File: src/rtl/depth_pkg.sv
// depth_pkg: depth compare function codes and depth test FSM state encoding
package depth_pkg;
    typedef enum logic [2:0] {
        Z_NEVER, Z_LESS, Z_LEQUAL, Z_GREATER, Z_GEQUAL, Z_EQUAL, Z_NOTEQUAL, Z_ALWAYS
    } z_func_t;
    localparam logic [2:0] Z_FUNC_NEVER    = 3'd0;
    localparam logic [2:0] Z_FUNC_LESS     = 3'd1;
    localparam logic [2:0] Z_FUNC_LEQUAL   = 3'd2;
    localparam logic [2:0] Z_FUNC_GREATER  = 3'd3;
    localparam logic [2:0] Z_FUNC_GEQUAL   = 3'd4;
    localparam logic [2:0] Z_FUNC_EQUAL    = 3'd5;
    localparam logic [2:0] Z_FUNC_NOTEQUAL = 3'd6;
    localparam logic [2:0] Z_FUNC_ALWAYS   = 3'd7;
    typedef enum logic [2:0] {IDLE, RD_REQ, RD_WAIT, WRITE, EMIT, CLEAR} state_t;
endpackage

File: src/rtl/depth_compare.sv
// depth_compare: unsigned depth comparison a (incoming) against b (stored)
//   a, b : depth values; func : compare function; pass : comparison result
module depth_compare
    import depth_pkg::*;
#(
    parameter int W = 16
) (
    input  logic [W-1:0] a,
    input  logic [W-1:0] b,
    input  z_func_t      func,
    output logic         pass
);
    always_comb pass = func == Z_LESS     ? a <  b :
                       func == Z_LEQUAL   ? a <= b :
                       func == Z_GREATER  ? a >  b :
                       func == Z_GEQUAL   ? a >= b :
                       func == Z_EQUAL    ? a == b :
                       func == Z_NOTEQUAL ? a != b :
                       func == Z_ALWAYS;
endmodule

File: src/rtl/depth_test_unit.sv
// depth_test_unit: streaming per-fragment depth test and Z buffer clear
//   frag_*      : fragment input stream (valid/ready, x, y, z)
//   out_*       : result stream (valid/ready, x, y, pass)
//   rd_req_* / rd_resp_* : Z buffer read request and response
//   wr_*        : Z buffer write (fragment update or clear)
//   base_addr_i, z_func_i, z_write_en_i, clear_i, clear_value_i : control
//   busy_o, clear_done_o : status
module depth_test_unit
    import depth_pkg::*;
#(
    parameter int Z_SIZE    = 16,
    parameter int X_RES     = 64,
    parameter int Y_RES     = 64,
    parameter int ADDR_SIZE = 32,
    parameter int XW        = X_RES > 1 ? $clog2(X_RES) : 1,
    parameter int YW        = Y_RES > 1 ? $clog2(Y_RES) : 1
) (
    input  logic                 clk_i,
    input  logic                 rst_i,
    input  logic [ADDR_SIZE-1:0] base_addr_i,
    input  logic [2:0]           z_func_i,
    input  logic                 z_write_en_i,
    input  logic                 clear_i,
    input  logic [Z_SIZE-1:0]    clear_value_i,
    input  logic                 frag_valid_i,
    output logic                 frag_ready_o,
    input  logic [XW-1:0]        frag_x_i,
    input  logic [YW-1:0]        frag_y_i,
    input  logic [Z_SIZE-1:0]    frag_z_i,
    output logic                 out_valid_o,
    input  logic                 out_ready_i,
    output logic [XW-1:0]        out_x_o,
    output logic [YW-1:0]        out_y_o,
    output logic                 out_pass_o,
    output logic                 rd_req_valid_o,
    input  logic                 rd_req_ready_i,
    output logic [ADDR_SIZE-1:0] rd_addr_o,
    input  logic                 rd_resp_valid_i,
    output logic                 rd_resp_ready_o,
    input  logic [Z_SIZE-1:0]    rd_data_i,
    output logic                 wr_valid_o,
    input  logic                 wr_ready_i,
    output logic [ADDR_SIZE-1:0] wr_addr_o,
    output logic [Z_SIZE-1:0]    wr_data_o,
    output logic                 busy_o,
    output logic                 clear_done_o
);
    localparam int NPIX = X_RES * Y_RES;
    localparam int CW   = $clog2(NPIX + 1);
    state_t               state, state_d, acc_state;
    logic [XW-1:0]        x_q;
    logic [YW-1:0]        y_q;
    logic [Z_SIZE-1:0]    data_q;
    logic [ADDR_SIZE-1:0] addr_q, frag_addr;
    logic [CW-1:0]        cnt;
    z_func_t              func_q, f_in;
    logic                 we_q, pass_q, done_q, oob, acc_pass, cmp_pass, last;
    assign f_in      = z_func_t'(z_func_i);
    assign oob       = 32'(frag_x_i) >= X_RES || 32'(frag_y_i) >= Y_RES;
    assign frag_addr = base_addr_i + ADDR_SIZE'(frag_y_i) * ADDR_SIZE'(X_RES) + ADDR_SIZE'(frag_x_i);
    assign acc_pass  = !oob && f_in == Z_ALWAYS;
    // Out-of-range, NEVER and ALWAYS are resolved at accept without reading memory
    assign acc_state = oob || f_in == Z_NEVER ? EMIT :
                       f_in == Z_ALWAYS ? (z_write_en_i ? WRITE : EMIT) : RD_REQ;
    assign last      = cnt == CW'(NPIX - 1);
    depth_compare #(.W(Z_SIZE)) u_cmp (
        .a    (data_q),
        .b    (rd_data_i),
        .func (func_q),
        .pass (cmp_pass)
    );
    always_comb begin
        state_d = state;
        case (state)
            IDLE:    state_d = clear_i ? CLEAR : frag_valid_i ? acc_state : IDLE;
            RD_REQ:  state_d = rd_req_ready_i ? RD_WAIT : RD_REQ;
            RD_WAIT: state_d = rd_resp_valid_i ? (cmp_pass && we_q ? WRITE : EMIT) : RD_WAIT;
            WRITE:   state_d = wr_ready_i ? EMIT : WRITE;
            EMIT:    state_d = out_ready_i ? IDLE : EMIT;
            CLEAR:   state_d = wr_ready_i && last ? IDLE : CLEAR;
            default: state_d = IDLE;
        endcase
    end
    // data_q holds the fragment depth during a test and the clear value during a clear
    always_ff @(posedge clk_i or posedge rst_i) begin
        if (rst_i) begin
            state  <= IDLE;
            x_q    <= '0;
            y_q    <= '0;
            data_q <= '0;
            addr_q <= '0;
            cnt    <= '0;
            func_q <= Z_NEVER;
            we_q   <= 1'b0;
            pass_q <= 1'b0;
            done_q <= 1'b0;
        end else begin
            state  <= state_d;
            done_q <= 1'b0;
            case (state)
                IDLE: begin
                    if (clear_i) begin
                        cnt    <= '0;
                        addr_q <= base_addr_i;
                        data_q <= clear_value_i;
                    end else if (frag_valid_i) begin
                        x_q    <= frag_x_i;
                        y_q    <= frag_y_i;
                        data_q <= frag_z_i;
                        func_q <= f_in;
                        we_q   <= z_write_en_i;
                        addr_q <= frag_addr;
                        pass_q <= acc_pass;
                    end
                end
                RD_WAIT: if (rd_resp_valid_i) pass_q <= cmp_pass;
                CLEAR: begin
                    if (wr_ready_i) begin
                        addr_q <= addr_q + ADDR_SIZE'(1);
                        cnt    <= cnt + CW'(1);
                        done_q <= last;
                    end
                end
                default: ;
            endcase
        end
    end
    assign frag_ready_o    = state == IDLE && !clear_i && !rst_i;
    assign rd_req_valid_o  = state == RD_REQ;
    assign rd_resp_ready_o = state == RD_WAIT;
    assign wr_valid_o      = state == WRITE || state == CLEAR;
    assign out_valid_o     = state == EMIT;
    assign busy_o          = state != IDLE;
    assign rd_addr_o       = addr_q;
    assign wr_addr_o       = addr_q;
    assign wr_data_o       = data_q;
    assign out_x_o         = x_q;
    assign out_y_o         = y_q;
    assign out_pass_o      = pass_q;
    assign clear_done_o    = done_q;
endmodule
File: config.mk
export PLATFORM = ihp-sg13g2
export DESIGN_NAME = depth_test_unit
export DESIGN_NICKNAME = d
export VERILOG_FILES = /design/src/rtl/depth_pkg.sv /design/src/rtl/depth_compare.sv /design/src/rtl/depth_test_unit.sv
export SDC_FILE = /design/constraint.sdc
export NUM_CORES = 1
export LEC_CHECK = 0
export ABC_CLOCK_PERIOD_IN_PS = 4800
export BUFFER_PORTS_ARGS = -buffer_cell sg13g2_buf_2
export CAP_MARGIN = 20
export CORE_UTILIZATION = 50
export DETAILED_ROUTE_END_ITERATION = 8
export PLACE_DENSITY = 0.85
export SETUP_SLACK_MARGIN = 0.2
export SYNTH_ARGS = -nofsm -noshare
export SYNTH_HDL_FRONTEND = slang
export SYNTH_SLANG_ARGS = --single-unit
export TNS_END_PERCENT = 10
File: constraint.sdc
create_clock -name clk_i -period 4.8 [get_ports clk_i]
set_input_delay 0.48 -clock clk_i [delete_from_list [all_inputs] [get_ports clk_i]]
set_output_delay 0.48 -clock clk_i [all_outputs]
set_load 0.005 [all_outputs]
# == After elaboration in Yosys (flattened, before gate mapping) ==
# Index checks and enable logic that the tools add are counted.
# W data, S select, Z words.
# word_totals
in_bits,104
reg_bits,82
wordCells,92
out_inout_bits,100
# op_classes
magnitude_cmp,4
reduce_logical,18
bitwise,1
n_mux,33
n_addsub,4
eq_ne,22
# op_table
op,n
$mux W32,3
$pmux W32 S2,1
$add A32 B1 Y32 const B,1
$add A32 B12 Y32,1
$add A32 B6 Y32,1
$mux W16,2
$mux W3,10
$mux W13,2
$pmux W13 S2,1
$eq A3 B3 Y1 const B,7
$pmux W3 S6,1
$eq A16 B16 Y1,1
$ge A16 B16 Y1,1
$gt A16 B16 Y1,1
$le A16 B16 Y1,1
$lt A16 B16 Y1,1
$ne A16 B16 Y1,1
$add A13 B1 Y13 const B,1
$eq A13 B12 Y1 const B,1
$eq A3 B2 Y1 const B,4
$mux W1,11
$ne A2 B2 Y1 const B,5
$reduce_and A3 Y1,3
$eq A3 B1 Y1 const B,2
other kinds (12),19

# == Logic depth before layout (Yosys ltp) ==
# Gate-level depths: netlist of run 1.
# depth
ltp_word,11
depth_mapped,12
mapped_depth_nobuf,8

# == Modules after synthesis ==
# From an unflattened synthesis of run 1, not the netlist that was laid out.
# unflattened
hier_cells,799
area_unflattened_um2,10898.6
# modules_own_cells
module,area_per_inst_um2,n_inst,seq_area_each_um2,cells_each
depth_test_unit,10025.9,1,4017.1,718
depth_compare,872.7,1,0.0,81

# == Least setup slack after synthesis of run 1 ==
# Ideal clock, no wire load.
# synth_path
path_type,input port to flip-flop
from,in base_addr_i[4]
to,reg addr_q[25] (netlist: rd_addr_o[25])
setup_slack_ps,2989
cell_stages,12
arrival_ps,1672
required_time_ps,4661
cell_sequence,buf_2 > xnor2_1 > nor3_2 > nand4_1 > buf_4 > a21o_1 > and4_1 > buf_8 > buf_16 > nor4_2 > xnor2_1 > a221oi_1
# synth_between
elab_chain_len,5
# synth_rtl
element,line,text
"start, declared",depth_test_unit.sv:20,"input logic [ADDR_SIZE-1:0] base_addr_i,"
$add A32 B12 Y32,depth_test_unit.sv:60,assign frag_addr = base_addr_i + ADDR_SIZE'(frag_y_i) * ADDR_SIZE'(X_RES) + ADDR_SIZE'(frag_x_i);
$add A32 B6 Y32,depth_test_unit.sv:60,
$mux W32,depth_test_unit.sv:106,end else if (frag_valid_i) begin
$mux W32,depth_test_unit.sv:102,if (clear_i) begin
$pmux W32 S2,depth_test_unit.sv:100,case (state)
"end signal, assigned",depth_test_unit.sv:104,addr_q <= base_addr_i;
"end signal, assigned",depth_test_unit.sv:112,addr_q <= frag_addr;
"end signal, assigned",depth_test_unit.sv:119,addr_q <= addr_q + ADDR_SIZE'(1);
"end, declared",depth_test_unit.sv:54,"logic [ADDR_SIZE-1:0] addr_q, frag_addr;"
# Every way passes these cells. The select of a mux whose other input is x is not followed.
# A chain may end at the register's enable or synchronous reset.

# == Final worst setup path of run 1 ==
# layout_path
from,in frag_x_i[4]
to,reg addr_q[23] (netlist: rd_addr_o[23])
# layout_between
elab_chain_len,4
# layout_rtl
element,line,text
"start, declared",depth_test_unit.sv:27,"input logic [XW-1:0] frag_x_i,"
$add A32 B6 Y32,depth_test_unit.sv:60,
$mux W32,depth_test_unit.sv:106,
$mux W32,depth_test_unit.sv:102,
$pmux W32 S2,depth_test_unit.sv:100,
# Every way passes these cells. The select of a mux whose other input is x is not followed.

==> results of run 1 <==
==> flip-flops by register name, indices dropped and copies added (netlist names) <==
register      count
rd_addr_o        32
wr_data_o        16
cnt              13
out_x_o           6
out_y_o           6
func_q            3
state             3
clear_done_o      1
out_pass_o        1
we_q              1
==> logic make-up (layout without fill, tap and decap cells) <==
group	after synthesis	after routing	share of synthesized area (%)
AOI/OAI and AO/OA	176	176	15.3
xor gates and xnor gates	56	56	7.05
muxes	23	23	3.62
and+or+nand+nor	362	362	29.8
buffers and inverters	143	325	9.38
DFF	82	82	34.8
==> tightest hold or removal path, delay by kind of cell, from the launching register on <==
kind / cells / cell delay, ns
AO/OA/AOI/OAI: 1 / 0.04
flip-flops: 1 / 0.18
AND/OR/NAND/NOR: 1 / 0.04
==> through the flow <==
| stage | std cells | instance area (sq um) | total power, mW | hold WS [ns] | util (%) |
|---|---|---|---|---|---|
| after detailed placement | 993 | 12900 | 2.72 | 0.278 | 57.8 |
| after global placement | 993 | 12900 | 2.68 | 0.273 | 57.8 |
| after CTS | 1024 | 13700 | 3.47 | 0.286 | 61.5 |
| final | 1024 | 13700 | 3.46 | 0.288 | 61.5 |
| after floorplan | 842 | 11500 | 2.23 | 0.264 | - |
| after global routing | 1024 | 13700 | 3.65 | 0.308 | 61.5 |
==> Yosys cell counts (9+ instances only) <==
cell type,n
sg13g2_dfrbpq_1,82
sg13g2_nor2_1,79
sg13g2_buf_1,73
sg13g2_o21ai_1,70
sg13g2_a21oi_1,61
sg13g2_nand2_1,60
sg13g2_nand3_1,44
sg13g2_inv_1,41
sg13g2_xnor2_1,31
sg13g2_and2_1,28
sg13g2_xor2_1,25
sg13g2_buf_2,23
sg13g2_mux2_1,23
sg13g2_nand4_1,23
sg13g2_nand2b_1,22
sg13g2_nor3_1,22
sg13g2_a221oi_1,19
sg13g2_nor2b_1,16
sg13g2_a22oi_1,15
sg13g2_nor4_2,12
sg13g2_and4_1,11
sg13g2_a21o_1,10
sg13g2_nor4_1,9
==> layer usage <==
layer	up-vias	track usage, %	wire, microns
Metal2	2967	25.2	13500
Metal3	207	16.8	12900
Metal4	0	0.295	1210
Metal5	-	0	0
Metal1	3292	-	-
==> power by group through the flow <==
stage | Sequential (mW) | Combinational (mW) | Clock, mW
floorplan | 1.46 | 0.771 | 0
global placement | 1.54 | 1.14 | 0
detailed placement | 1.55 | 1.17 | 0
CTS | 1.54 | 1.18 | 0.746
global route | 1.58 | 1.30 | 0.776
finish | 1.54 | 1.18 | 0.740
==> layout by cell type (no fill, tap or decap), types with 15 or more instances in the layout <==
master	count
sg13g2_nand2b_1	22
sg13g2_a22oi_1	15
sg13g2_nor3_1	22
sg13g2_buf_2	203
sg13g2_a21oi_1	61
sg13g2_buf_1	49
sg13g2_xor2_1	25
sg13g2_and2_1	28
sg13g2_nand3_1	44
sg13g2_nor2b_1	16
sg13g2_nor2_1	79
sg13g2_nand4_1	23
sg13g2_a221oi_1	19
sg13g2_dfrbpq_1	82
sg13g2_mux2_1	23
sg13g2_inv_1	55
sg13g2_o21ai_1	70
sg13g2_nand2_1	60
sg13g2_buf_16	16
sg13g2_xnor2_1	31
==> worst paths after layout <==
check                            start            end  slack [ns]  cells past startpoint
min in group asynchronous        rst_i         cnt[5]        0.58                      2
min                         out_y_o[5]     out_y_o[5]        0.29                      2
max in group asynchronous        rst_i   rd_addr_o[0]        3.47                      5
max reg2reg                   state[0]  rd_addr_o[24]        2.90                      7
min reg2reg                 out_y_o[5]     out_y_o[5]        0.29                      2
max                        frag_x_i[4]  rd_addr_o[23]        2.68                     11
==> layout make-up <==
class	instances	area, sq um	area share, %
clock buffers	17	749	5.47
clock inverters	14	76.2	0.556
inverters	42	230	1.68
multi-input cells	617	6430	46.9
flip-flops and latches	82	4020	29.3
repair buffers	252	2200	16.0
==> results.md, run 1 <==
- Layout cell share with drive strength beyond 1: between 20 and 25%
- Clock tree root driver cell: sg13g2_buf_8
- Run status: finished with violations
- Fraction of post-synthesis cell area in the top cell type by area: between 30% and 40%
- Ranking of synthesized cells by area: sg13g2_dfrbpq_1 (35%), sg13g2_o21ai_1 (5.5%), sg13g2_nor2_1 (5.0%)
- Worst-case vdd ir drop: 6.75 mV
- Cell taking the most area after synthesis: sg13g2_dfrbpq_1
- First-pass GRT wire length: between 40,000 and 50,000 microns
- Total of max-cap violations: 0
- Violated checks: max-fanout violations
- Number of buffers added to fix hold violations after cts: 0
- Syn nets: ~950
- Mean instance size in the synthesized netlist: around 14 sq um
- Worst slack, placed: ~2.4 ns
- # clock sinks: slightly above 80
- Register bit total from synthesis: 82
- Cell internal power dissipation: ~2.4 mW
- Slowest cell on crit path: sg13g2_a221oi_1
- Final WS setup: 2.68 ns
- Max-fanout violation count: 1
- Area growth syn-to-layout: 18.8%
- Timing-limited maximum frequency: between 400 and 500 MHz
- Worst setup EP type: flip-flop
- Die X: ~190 microns
- Initial Util: about half
- Total clock buffers created by CTS: 17
- Power density relative to cell area: between 200 and 300 nW/um^2
- Core Box Area: 22,300 sq um
- Final period demand of the worst path: approximately 2.1 ns
- Period utilization: 44.2%
- Seq/Total Area, Yosys: between 30% and 40%
- Postcts setup bufs: 0
- Switching Fraction: between 30% and 40%
- Combinational fraction of design power: 34.1%
- Final routed DRC violation total: 0
- Mean number of vias per cell: between 6 and 7
- Net switching power figure: between 1 and 1.5 mW
- Weighted congestion at the end of routability-driven global placement: 0.556
- Number of nets with antenna violations after routing: 0
- Count of instances resized after the clock tree is built: 0
- Layout filler cell count: approximately 1.2k
- Unique cell type count in the Yosys netlist: 36
- Startpoint Class: primary input
- Number of inserted diodes: 0
- Routed Wire Length: about 28,000 microns
- Number of DRC violations after detailed-routing iteration 0: 454
- Clk slew on worst S/H paths: around 0.03 ns
- Part of the power in the clock network: between 20% and 30%
- Critical path data required time: around 5.0 ns
- Sequential fraction of design power: between 40% and 50%
- Buffers on Ports: about 200
- Ports placed on the boundary: 204
- Wire per inst: between 20 and 30 microns
- TritonCTS clock tree: done
- Insertion delay to the later sink of the worst-skew pair: ~0.30 ns
- Max-slew headroom at the worst pin: a little over four fifths
- RSZ-0062 raised after global routing: no
- Via count of the first global-routing pass: roughly 6.4k
- Cell Chain, Critical Path: buf_2 -> xnor2_1 -> nor3_2 -> a221oi_1 -> a21o_1 -> and4_1 -> buf_1 -> buf_1 -> nor3_2 -> xnor2_1 -> a221oi_1
- Count of vias placed by the detailed router: 6,466
- Max incr delay on CP: around 0.3 ns
- GRT Total Usage: about a tenth
- Synth Flop Type: sg13g2_dfrbpq_1
- Largest fanout on the critical path: 6
- Static leakage: between 600 and 700 nW
- Fin. Hold Viols: 0
- Skew final: approximately 0.011 ns
- Number of iterations in the first detailed-routing pass: 5
- Antenna violations before repair: 0
- Final Net Count: between 1k and 1.5k
- Class of the tightest hold or removal check: reg2reg
- Largest buffer count on any clock path: 2
- Deepest level of the CTS H-tree: 4
- Die area: 34,900 sq um
- Tapcell count: 0
- Die height: between 150 and 200 microns
- Dominant delay contributor by cell family on the critical path: compound AO/OA/AOI/OAI gates
- Number of pins exceeding their max-slew limit in the final report: 0
- Sum of overflow across all layers after global routing: 0
- Half-perimeter wire length of the detailed placement result: 22,600 microns
- Tightest Pin Transition: between 0.4 and 0.5 ns
- Post-Synthesis Cell Area: between 10,000 and 15,000 sq um
- Final setup viols: 0
- Category of the critical setup timing path: in2reg
- Crit path DAT: about 2.3 ns
- Row count: 39
- Crit path buffers/inverters: 3
- Final TNS setup: 0 ns
- Number of warnings issued by yosys: 1
- Maximum number of pins on one net before global-route repair: 17
- Post-Synthesis Cells: approximately 840
Note: power is estimated with default switching activity, not from simulation.
==> inputs of run 2 (changes only) <==
Settings changed: ABC_AREA from default to 1, ABC_CLOCK_PERIOD_IN_PS 4800 to 1950, CORE_UTILIZATION 50 to 48, PLACE_DENSITY 0.85 to 0.87.
Clock period 4.8 ns to 1.95 ns, I/O delays scaled along.
==> run 2 against run 1 <==
Against the previous run: the flow finishes with violations (max-fanout violations, negative setup slack); cell count grew 14%; critical path depth grew 22; clock power grew 150%; largest power group unchanged.
==> results.md, run 2 <==
- Tapcell count: 0 (unchanged)
- Origin of the worst min-delay path: frag_x_i[5]
- Half-perimeter wire length of the detailed placement result: 20,700 microns (-8.5%)
- Deepest level of the CTS H-tree: 4 (unchanged)
- Number of iterations in the first detailed-routing pass: 4 (-1)
- Post-Synthesis Cells: 830 (-1.4%)
- Most used cell along the critical path: sg13g2_buf_1
- Fraction of post-synthesis cell area in the top cell type by area: 39.3% (+4.5 points)
- Number of nets with antenna violations after routing: 0 (unchanged)
- Number of pins exceeding their max-slew limit in the final report: 0 (unchanged)
- Placed Instance Area: 12,500 sq um (-3.1%)
- Cell taking the most area after synthesis: sg13g2_dfrbpq_1
- Fin. Hold Viols: 0 (unchanged)
- Final standard cell utilization of the core: 66.3% (+4.8 points)
- Cell internal power dissipation: 5.98 mW (+150%)
- Tightest Pin Transition: 0.268 ns (-0.134 ns)
- Ports placed on the boundary: 204 (unchanged)
- Layout cell share with drive strength beyond 1: 23.9% (-0.35 points)
- Routed Wire Length: 26,400 microns (-4.7%)
- Unique cell type count in the Yosys netlist: 28 (-22%)
- Max incr delay on CP: 0.19 ns (-0.11 ns)
- Register bit total from synthesis: 82 (unchanged)
- Sequential fraction of design power: 41.9% (-2.7 points)
- Skew final: 0.00804 ns (-0.00311 ns)
- Post-layout instance count excluding filler cells: 1,169 (+14%)
- Weighted congestion at the end of routability-driven global placement: 0.589 (+5.9%)
- Startpoint of the worst register-to-register path: rd_addr_o[1]
- Clk slew on worst S/H paths: 0.03 ns (about the same)
- Die X: 181 microns (-3.2%)
- Synth Flop Type: sg13g2_dfrbpq_1
- Max-fanout violation count: 1 (unchanged)
- Initial Util: 48.9% (-2.8 points)
- Clock tree root driver cell: sg13g2_buf_8
- Combinational fraction of design power: 37.3% (+3.2 points)
- Final period demand of the worst path: 2.51 ns
- Area growth syn-to-layout: 35.5%
- Class of the tightest hold or removal check: in2reg
- Part of the power in the clock network: 20.9% (-0.5 points)
- # clock sinks: 82 (unchanged)
- RSZ-0062 raised after global routing: yes
- Insertion delay to the later sink of the worst-skew pair: 0.29 ns (about the same)
- Slowest cell on crit path: sg13g2_dfrbpq_2
- Worst-case vdd ir drop: 8.75 mV (+30%)
- Launching element of the worst setup path: rd_addr_o[1]
- Syn nets: 934 (-1.3%)
- Period utilization: 129%
- Critical path data required time: 2.12 ns (-2.83 ns)
- Power density relative to cell area: 633 nW/um^2 (+150%)
- Number of warnings issued by yosys: 1 (unchanged)
- Wire per inst: 22.6 microns (-17%)
- Count of vias placed by the detailed router: 6,510 (+0.68%)
- GRT Total Usage: 10.6% (+0.25 points)
- Via count of the first global-routing pass: 6,367 (-0.48%)
- Buffers on Ports: 203 (unchanged)
- Total instance count after detailed placement: 1,091 (+9.9%)
- Total of max-cap violations: 0 (unchanged)
- Largest fanout on the critical path: 2 (-4)
- Ranking of synthesized cells by area: sg13g2_dfrbpq_1 (39%), sg13g2_nand2_1 (7.4%), sg13g2_nor2_1 (7.1%)
- Final instance area: 13,800 sq um (+1.0%)
- Cell with the most instances after synthesis: sg13g2_inv_1
- Antenna violations before repair: 0 (unchanged)
- Highest-count cells in the layout ignoring fill and taps: sg13g2_buf_2 (217), sg13g2_buf_1 (146), sg13g2_inv_1 (140)
- Number of DRC violations after detailed-routing iteration 0: 412 (-9.3%)
- Number of inserted diodes: 0 (unchanged)
- Violated checks: max-fanout violations, negative setup slack
- Core Box Area: 20,900 sq um (-6.3%)
- Category of the critical setup timing path: reg2reg
- Row count: 38 (-2.6%)
- Final routed DRC violation total: 0 (unchanged)
- Mean instance size in the synthesized netlist: 12.3 sq um (-10%)
- Startpoint Class: flip-flop
- Worst setup EP type: flip-flop
- Commonest non-fill, non-tap cell in the layout: sg13g2_buf_2
- Seq/Total Area, Yosys: 39.3% (+4.5 points)
- Switching Fraction: 31.7% (+0.38 points)
- Static leakage: 526 nW (-15%)
- Maximum number of pins on one net before global-route repair: 17 (unchanged)
- Net switching power figure: 2.78 mW (+160%)
- TritonCTS clock tree: done
- Sum of overflow across all layers after global routing: 0 (unchanged)
- Largest buffer count on any clock path: 2 (unchanged)
- Total clock buffers created by CTS: 17 (unchanged)
- Die area: 32,700 sq um (-6.3%)
- Post-Synthesis Cell Area: 10,200 sq um (-11%)
- Final WS setup: -0.564 ns (-3.24 ns)
- Final setup viols: 16 (+16)
- First-pass GRT wire length: 41,000 microns (-3.0%)
- Mean number of vias per cell: 5.57 (-12%)
- Run status: finished with violations
- Final Net Count: 1,261 (+13%)
- Most common library cells after synthesis: sg13g2_inv_1 (128), sg13g2_nand2_1 (104), sg13g2_nor2_1 (100)
- Die height: 181 microns (-3.2%)
- Crit path DAT: 2.68 ns (+0.41 ns)
- Max-slew headroom at the worst pin: 89.3% (+5.4 points)
- Flip-flop count of the largest register after layout: 32 (unchanged)
- Timing-limited maximum frequency: just under 400 MHz
==> run 2: cell count changes in the layout (fill, tap and decap cells not counted), moves of 14 or more <==
| cell | before | now |
|---|---|---|
| sg13g2_buf_1 | 49 | 146 |
| sg13g2_inv_1 | 55 | 140 |
| sg13g2_nand2_1 | 60 | 96 |
| sg13g2_and2_1 | 28 | 2 |
| sg13g2_xnor2_1 | 31 | 7 |
| sg13g2_xor2_1 | 25 | 6 |
| sg13g2_mux2_1 | 23 | 7 |
| sg13g2_a21oi_1 | 61 | 76 |
| sg13g2_a221oi_1 | 19 | 4 |
| sg13g2_nor2_1 | 79 | 94 |
| sg13g2_a22oi_1 | 15 | 29 |
| sg13g2_buf_2 | 203 | 217 |
| sg13g2_o21ai_1 | 70 | 56 |
==> run 2: kinds of logic after synthesis <==
logic type,count (synthesis),share of synthesized area (%)
DFF,82,39.3
buffers and inverters,186,11.0
muxes,7,1.24
and+or+nand+nor,368,30.1
xor gates and xnor gates,13,1.85
AOI/OAI and AO/OA,174,16.4
==> run 2: layout make-up <==
cell class	instances	area, sq um
clock inverters	14	76.2
clock buffers	17	749
inverters	128	700
multi-input cells	562	5190
repair buffers	366	3110
fillers	1102	7050
flip-flops and latches	82	4020
==> run 2: final timing paths <==
| check | endpoint | slack [ns] | cells after the start |
|---|---|---|---|
| worst min-delay path | out_x_o[5] | 0.09 | 3 |
| worst min register to register | cnt[3] | 0.29 | 2 |
| min in group asynchronous | rd_addr_o[7] | 0.29 | 2 |
| worst max-delay path | rd_addr_o[3] | -0.56 | 33 |
| max in group asynchronous | rd_addr_o[29] | 1.12 | 4 |
| worst max register to register | rd_addr_o[3] | -0.56 | 33 |
==> run 2: routing by layer <==
metal	routed length [microns]	global-route usage, %
Metal2	14300	27.6
Metal3	11100	16.0
Metal4	963	0.219
Metal5	0	0
==> run 2: power by group through the flow <==
stage | clock (mW) | sequential [mW] | combinational, mW
floorplan | 0 | 3.60 | 1.77
global placement | 0 | 3.64 | 2.94
detailed placement | 0 | 3.67 | 3.04
CTS | 1.85 | 3.65 | 3.19
global route | 1.91 | 3.73 | 3.63
finish | 1.83 | 3.67 | 3.26
==> run 2: critical path: cells and delay by family, from the launching register on <==
family | cells | cell delay (ns)
DFF | 1 | 0.19
buffers and inverters | 28 | 1.82
AOI/OAI and AO/OA | 2 | 0.14
and+or+nand+nor | 3 | 0.22
==> run 2: repair_timing <==
item	in CTS	in global routing
endpoints found under the setup margin	24	44
gates resized for setup	16	28
setup buffers	42	5
hold buffers	0	0
pin swaps	13	26
==> run 2: stage by stage <==
stage	total power [mW]	setup TNS (ns)	setup WS [ns]	hold slack, ns
final	8.76	-6.07	-0.564	0.0890
after global routing	9.28	-9.33	-0.722	0.0752
after CTS	8.68	-3.45	-0.335	0.0755
after detailed placement	6.70	-5.93	-0.413	0.279
after global placement	6.58	-4.30	-0.342	0.270
after floorplan	5.37	-3.93	-0.510	0.260
==> inputs of run 3 (changes only) <==
Settings changed: CORE_UTILIZATION 48 to 49, CTS_BUF_LIST from default to sg13g2_buf_8, PLACE_DENSITY 0.87 to 0.88, SLEW_MARGIN from default to 30.
==> run 3 against run 2 <==
Against the previous run: the flow still finishes with violations (max-fanout violations, negative setup slack); hold slack improved by 0.068 ns; sequential power barely moved; clock skew down 0.0043 ns; routed wire length shrank 6.1%; first-iteration DRC count fell by 18%; utilization fell by 0.67 points; combinational power is 6% lower; clock power down 38%; global-route usage down 0.38 points; fmax is 8.3% higher; largest power group unchanged.
==> results.md, run 3 (synthesis gave the netlist of run 2 again) <==
- Sum of overflow across all layers after global routing: 0 (unchanged)
- GR Util Metal4: 0.0701% (-0.15 points)
- Final Net Count: 1,228 (-2.6%)
- Insertion delay to the later sink of the worst-skew pair: 0.22 ns (-0.07 ns)
- Number of buffers added to fix hold violations after cts: 0 (unchanged)
- Initial Util: 50.7% (+1.8 points)
- Die area: 32,200 sq um (-1.6%)
- Fraction of Metal2 tracks used by global routing: 25.7% (-2.0 points)
- Total instance count after detailed placement: 1,098 (+0.64%)
- Violated checks: max-fanout violations, negative setup slack
- Total of max-cap violations: 0 (unchanged)
- Post-layout instance count excluding filler cells: 1,136 (-2.8%)
- Max-fanout violation count: 1 (unchanged)
- Tapcell count: 0 (unchanged)
- Maximum number of pins on one net before global-route repair: 17 (unchanged)
- Final TNS setup: -2.82 ns (+3.24 ns)
- Layer with the highest usage: Metal2
- Highest-count cells in the layout ignoring fill and taps: sg13g2_buf_2 (210), sg13g2_inv_1 (137), sg13g2_buf_1 (121)
- Number of nets with antenna violations after routing: 0 (unchanged)
- Final WS setup: -0.371 ns (+0.192 ns)
- RSZ-0062 raised after global routing: yes
- Number of inserted diodes: 0 (unchanged)
- GRT Total Usage: 10.2% (-0.38 points)
- Number of iterations in the first detailed-routing pass: 4 (unchanged)
- Category of the critical setup timing path: reg2reg
- Wire per inst: 21.8 microns (-3.4%)
- Number of DRC violations after detailed-routing iteration 0: 336 (-18%)
- Period utilization: 119% (-9.9 points)
- Area growth syn-to-layout: 29.3%
- Final routed DRC violation total: 0 (unchanged)
- TritonCTS clock tree: done
- Worst setup EP type: flip-flop
- Via count of the first global-routing pass: 6,153 (-3.4%)
- Core Box Area: 20,100 sq um (-3.6%)
- Flop-to-flop setup slack: -0.37 ns (+0.19 ns)
- Ports placed on the boundary: 204 (unchanged)
- Depth of the most critical reg-to-reg path: 22 (-33%)
- Total clock buffers created by CTS: 17 (unchanged)
- Tightest Pin Transition: 0.396 ns (+0.128 ns)
- Metal3 Usage GRT: 16.2% (+0.18 points)
- Number of cells on the worst hold path: 3 (unchanged)
- Routed Wire Length: 24,800 microns (-6.1%)
- Layout cell share with drive strength beyond 1: 23.7% (-0.19 points)
- Crit path DAT: 2.43 ns (-0.25 ns)
- First-pass GRT wire length: 38,800 microns (-5.5%)
- Fin. Hold Viols: 0 (unchanged)
- Clock tree root driver cell: sg13g2_buf_8
- Number of pins exceeding their max-slew limit in the final report: 0 (unchanged)
- Worst-case vdd ir drop: 5.70 mV (-35%)
- Class of the tightest hold or removal check: in2reg
- Commonest non-fill, non-tap cell in the layout: sg13g2_buf_2
- Startpoint Class: flip-flop
- Final setup viols: 11 (-5)
- Clk slew on worst S/H paths: 0.03 ns (about the same)
- Max-slew headroom at the worst pin: 84.2% (-5.1 points)
- Count of vias placed by the detailed router: 6,206 (-4.7%)
- Critical path data required time: 2.06 ns (-0.06 ns)
- # clock sinks: 82 (unchanged)
- Largest buffer count on any clock path: 2 (unchanged)
- Static leakage: 506 nW (-3.8%)
- Skew final: 0.00379 ns (-0.00426 ns)
- Flip-flop count of the largest register after layout: 32 (unchanged)
- Power density relative to cell area: 595 nW/um^2 (-6.0%)
- Half-perimeter wire length of the detailed placement result: 20,500 microns (-1.1%)
- Die height: 179 microns (-0.83%)
- Final period demand of the worst path: 2.32 ns (-0.192 ns)
- Buffers on Ports: 203 (unchanged)
- Die X: 179 microns (-0.83%)
- Row count: 37 (-2.6%)
- Run status: finished with violations
- Largest fanout on the critical path: 4 (+2)
- Weighted congestion at the end of routability-driven global placement: 0.563 (-4.4%)
- Mean number of vias per cell: 5.46 (-1.9%)
- Antenna violations before repair: 0 (unchanged)
- Deepest level of the CTS H-tree: 4 (unchanged)
- Timing-limited maximum frequency: 431 MHz (+8.3%)
run 3: path summary, 6_finish.rpt:
kind / startpoint / to
min in group asynchronous: rst_i / wr_data_o[14]
worst max register to register: rd_addr_o[1] / rd_addr_o[29]
worst min-delay path: z_func_i[2] / func_q[2]
worst min register to register: cnt[11] / cnt[11]
worst max-delay path: rd_addr_o[1] / rd_addr_o[29]
max in group asynchronous: rst_i / rd_addr_o[9]
run 3: critical path, stage by stage (launching register included):
cell and delay (ns):
sg13g2_dfrbpq_2 0.19, sg13g2_nand2_2 0.06, sg13g2_nor2_2 0.07, sg13g2_nand2_2 0.07, sg13g2_nor2_2 0.06, sg13g2_nand3_1 0.12
sg13g2_nor2_2 0.10, sg13g2_nand2_2 0.06, sg13g2_nor2_2 0.07, sg13g2_nand4_1 0.14, sg13g2_nor3_2 0.11, sg13g2_nand3_1 0.14
sg13g2_nor3_2 0.11, sg13g2_nand4_1 0.11, sg13g2_buf_2 0.11, sg13g2_buf_1 0.11, sg13g2_nor3_2 0.12, sg13g2_nand4_1 0.15
sg13g2_nand2_1 0.08, sg13g2_nand3_1 0.09, sg13g2_nand2_1 0.05, sg13g2_nand2_1 0.05, sg13g2_nand2_1 0.04
run 3: repair_timing:
item	CTS	global route
pin swaps	16	26
setup buffers	4	3
resized for setup	18	16
endpoints found under the setup margin	19	35
run 3: stage by stage:
| step | setup slack [ns] | power, mW | hold slack (ns) | cell area, sq um | util (%) |
|---|---|---|---|---|---|
| floorplan | -0.510 | 5.37 | 0.260 | 10200 | - |
| global placement | -0.344 | 6.60 | 0.271 | 12500 | 62.2 |
| detailed placement | -0.449 | 6.70 | 0.273 | 12500 | 62.2 |
| CTS | -0.352 | 7.85 | 0.142 | 13100 | 65.2 |
| global route | -0.644 | 8.40 | 0.149 | 13200 | 65.6 |
| finish | -0.371 | 7.86 | 0.157 | 13200 | 65.6 |
run 3: metal layers:
layer | part of all wire, % | routed length, microns
Metal4 | 2.4 | 588
Metal3 | 44 | 10800
Metal5 | 0 | 0
Metal2 | 54 | 13300
run 3: layout make-up:
type / count / area [sq um]
fill: 1087 / 6930
multi-input combinational: 562 / 5150
timing repair buffer: 333 / 2850
clock buffer: 17 / 401
clock inverter: 14 / 76.2
inverter: 128 / 706
sequential: 82 / 4020
run 3: power by group:
group	internal, mW	switching (mW)
Combinational	1.38	1.70
Sequential	3.27	0.383
Clock	0.656	0.473
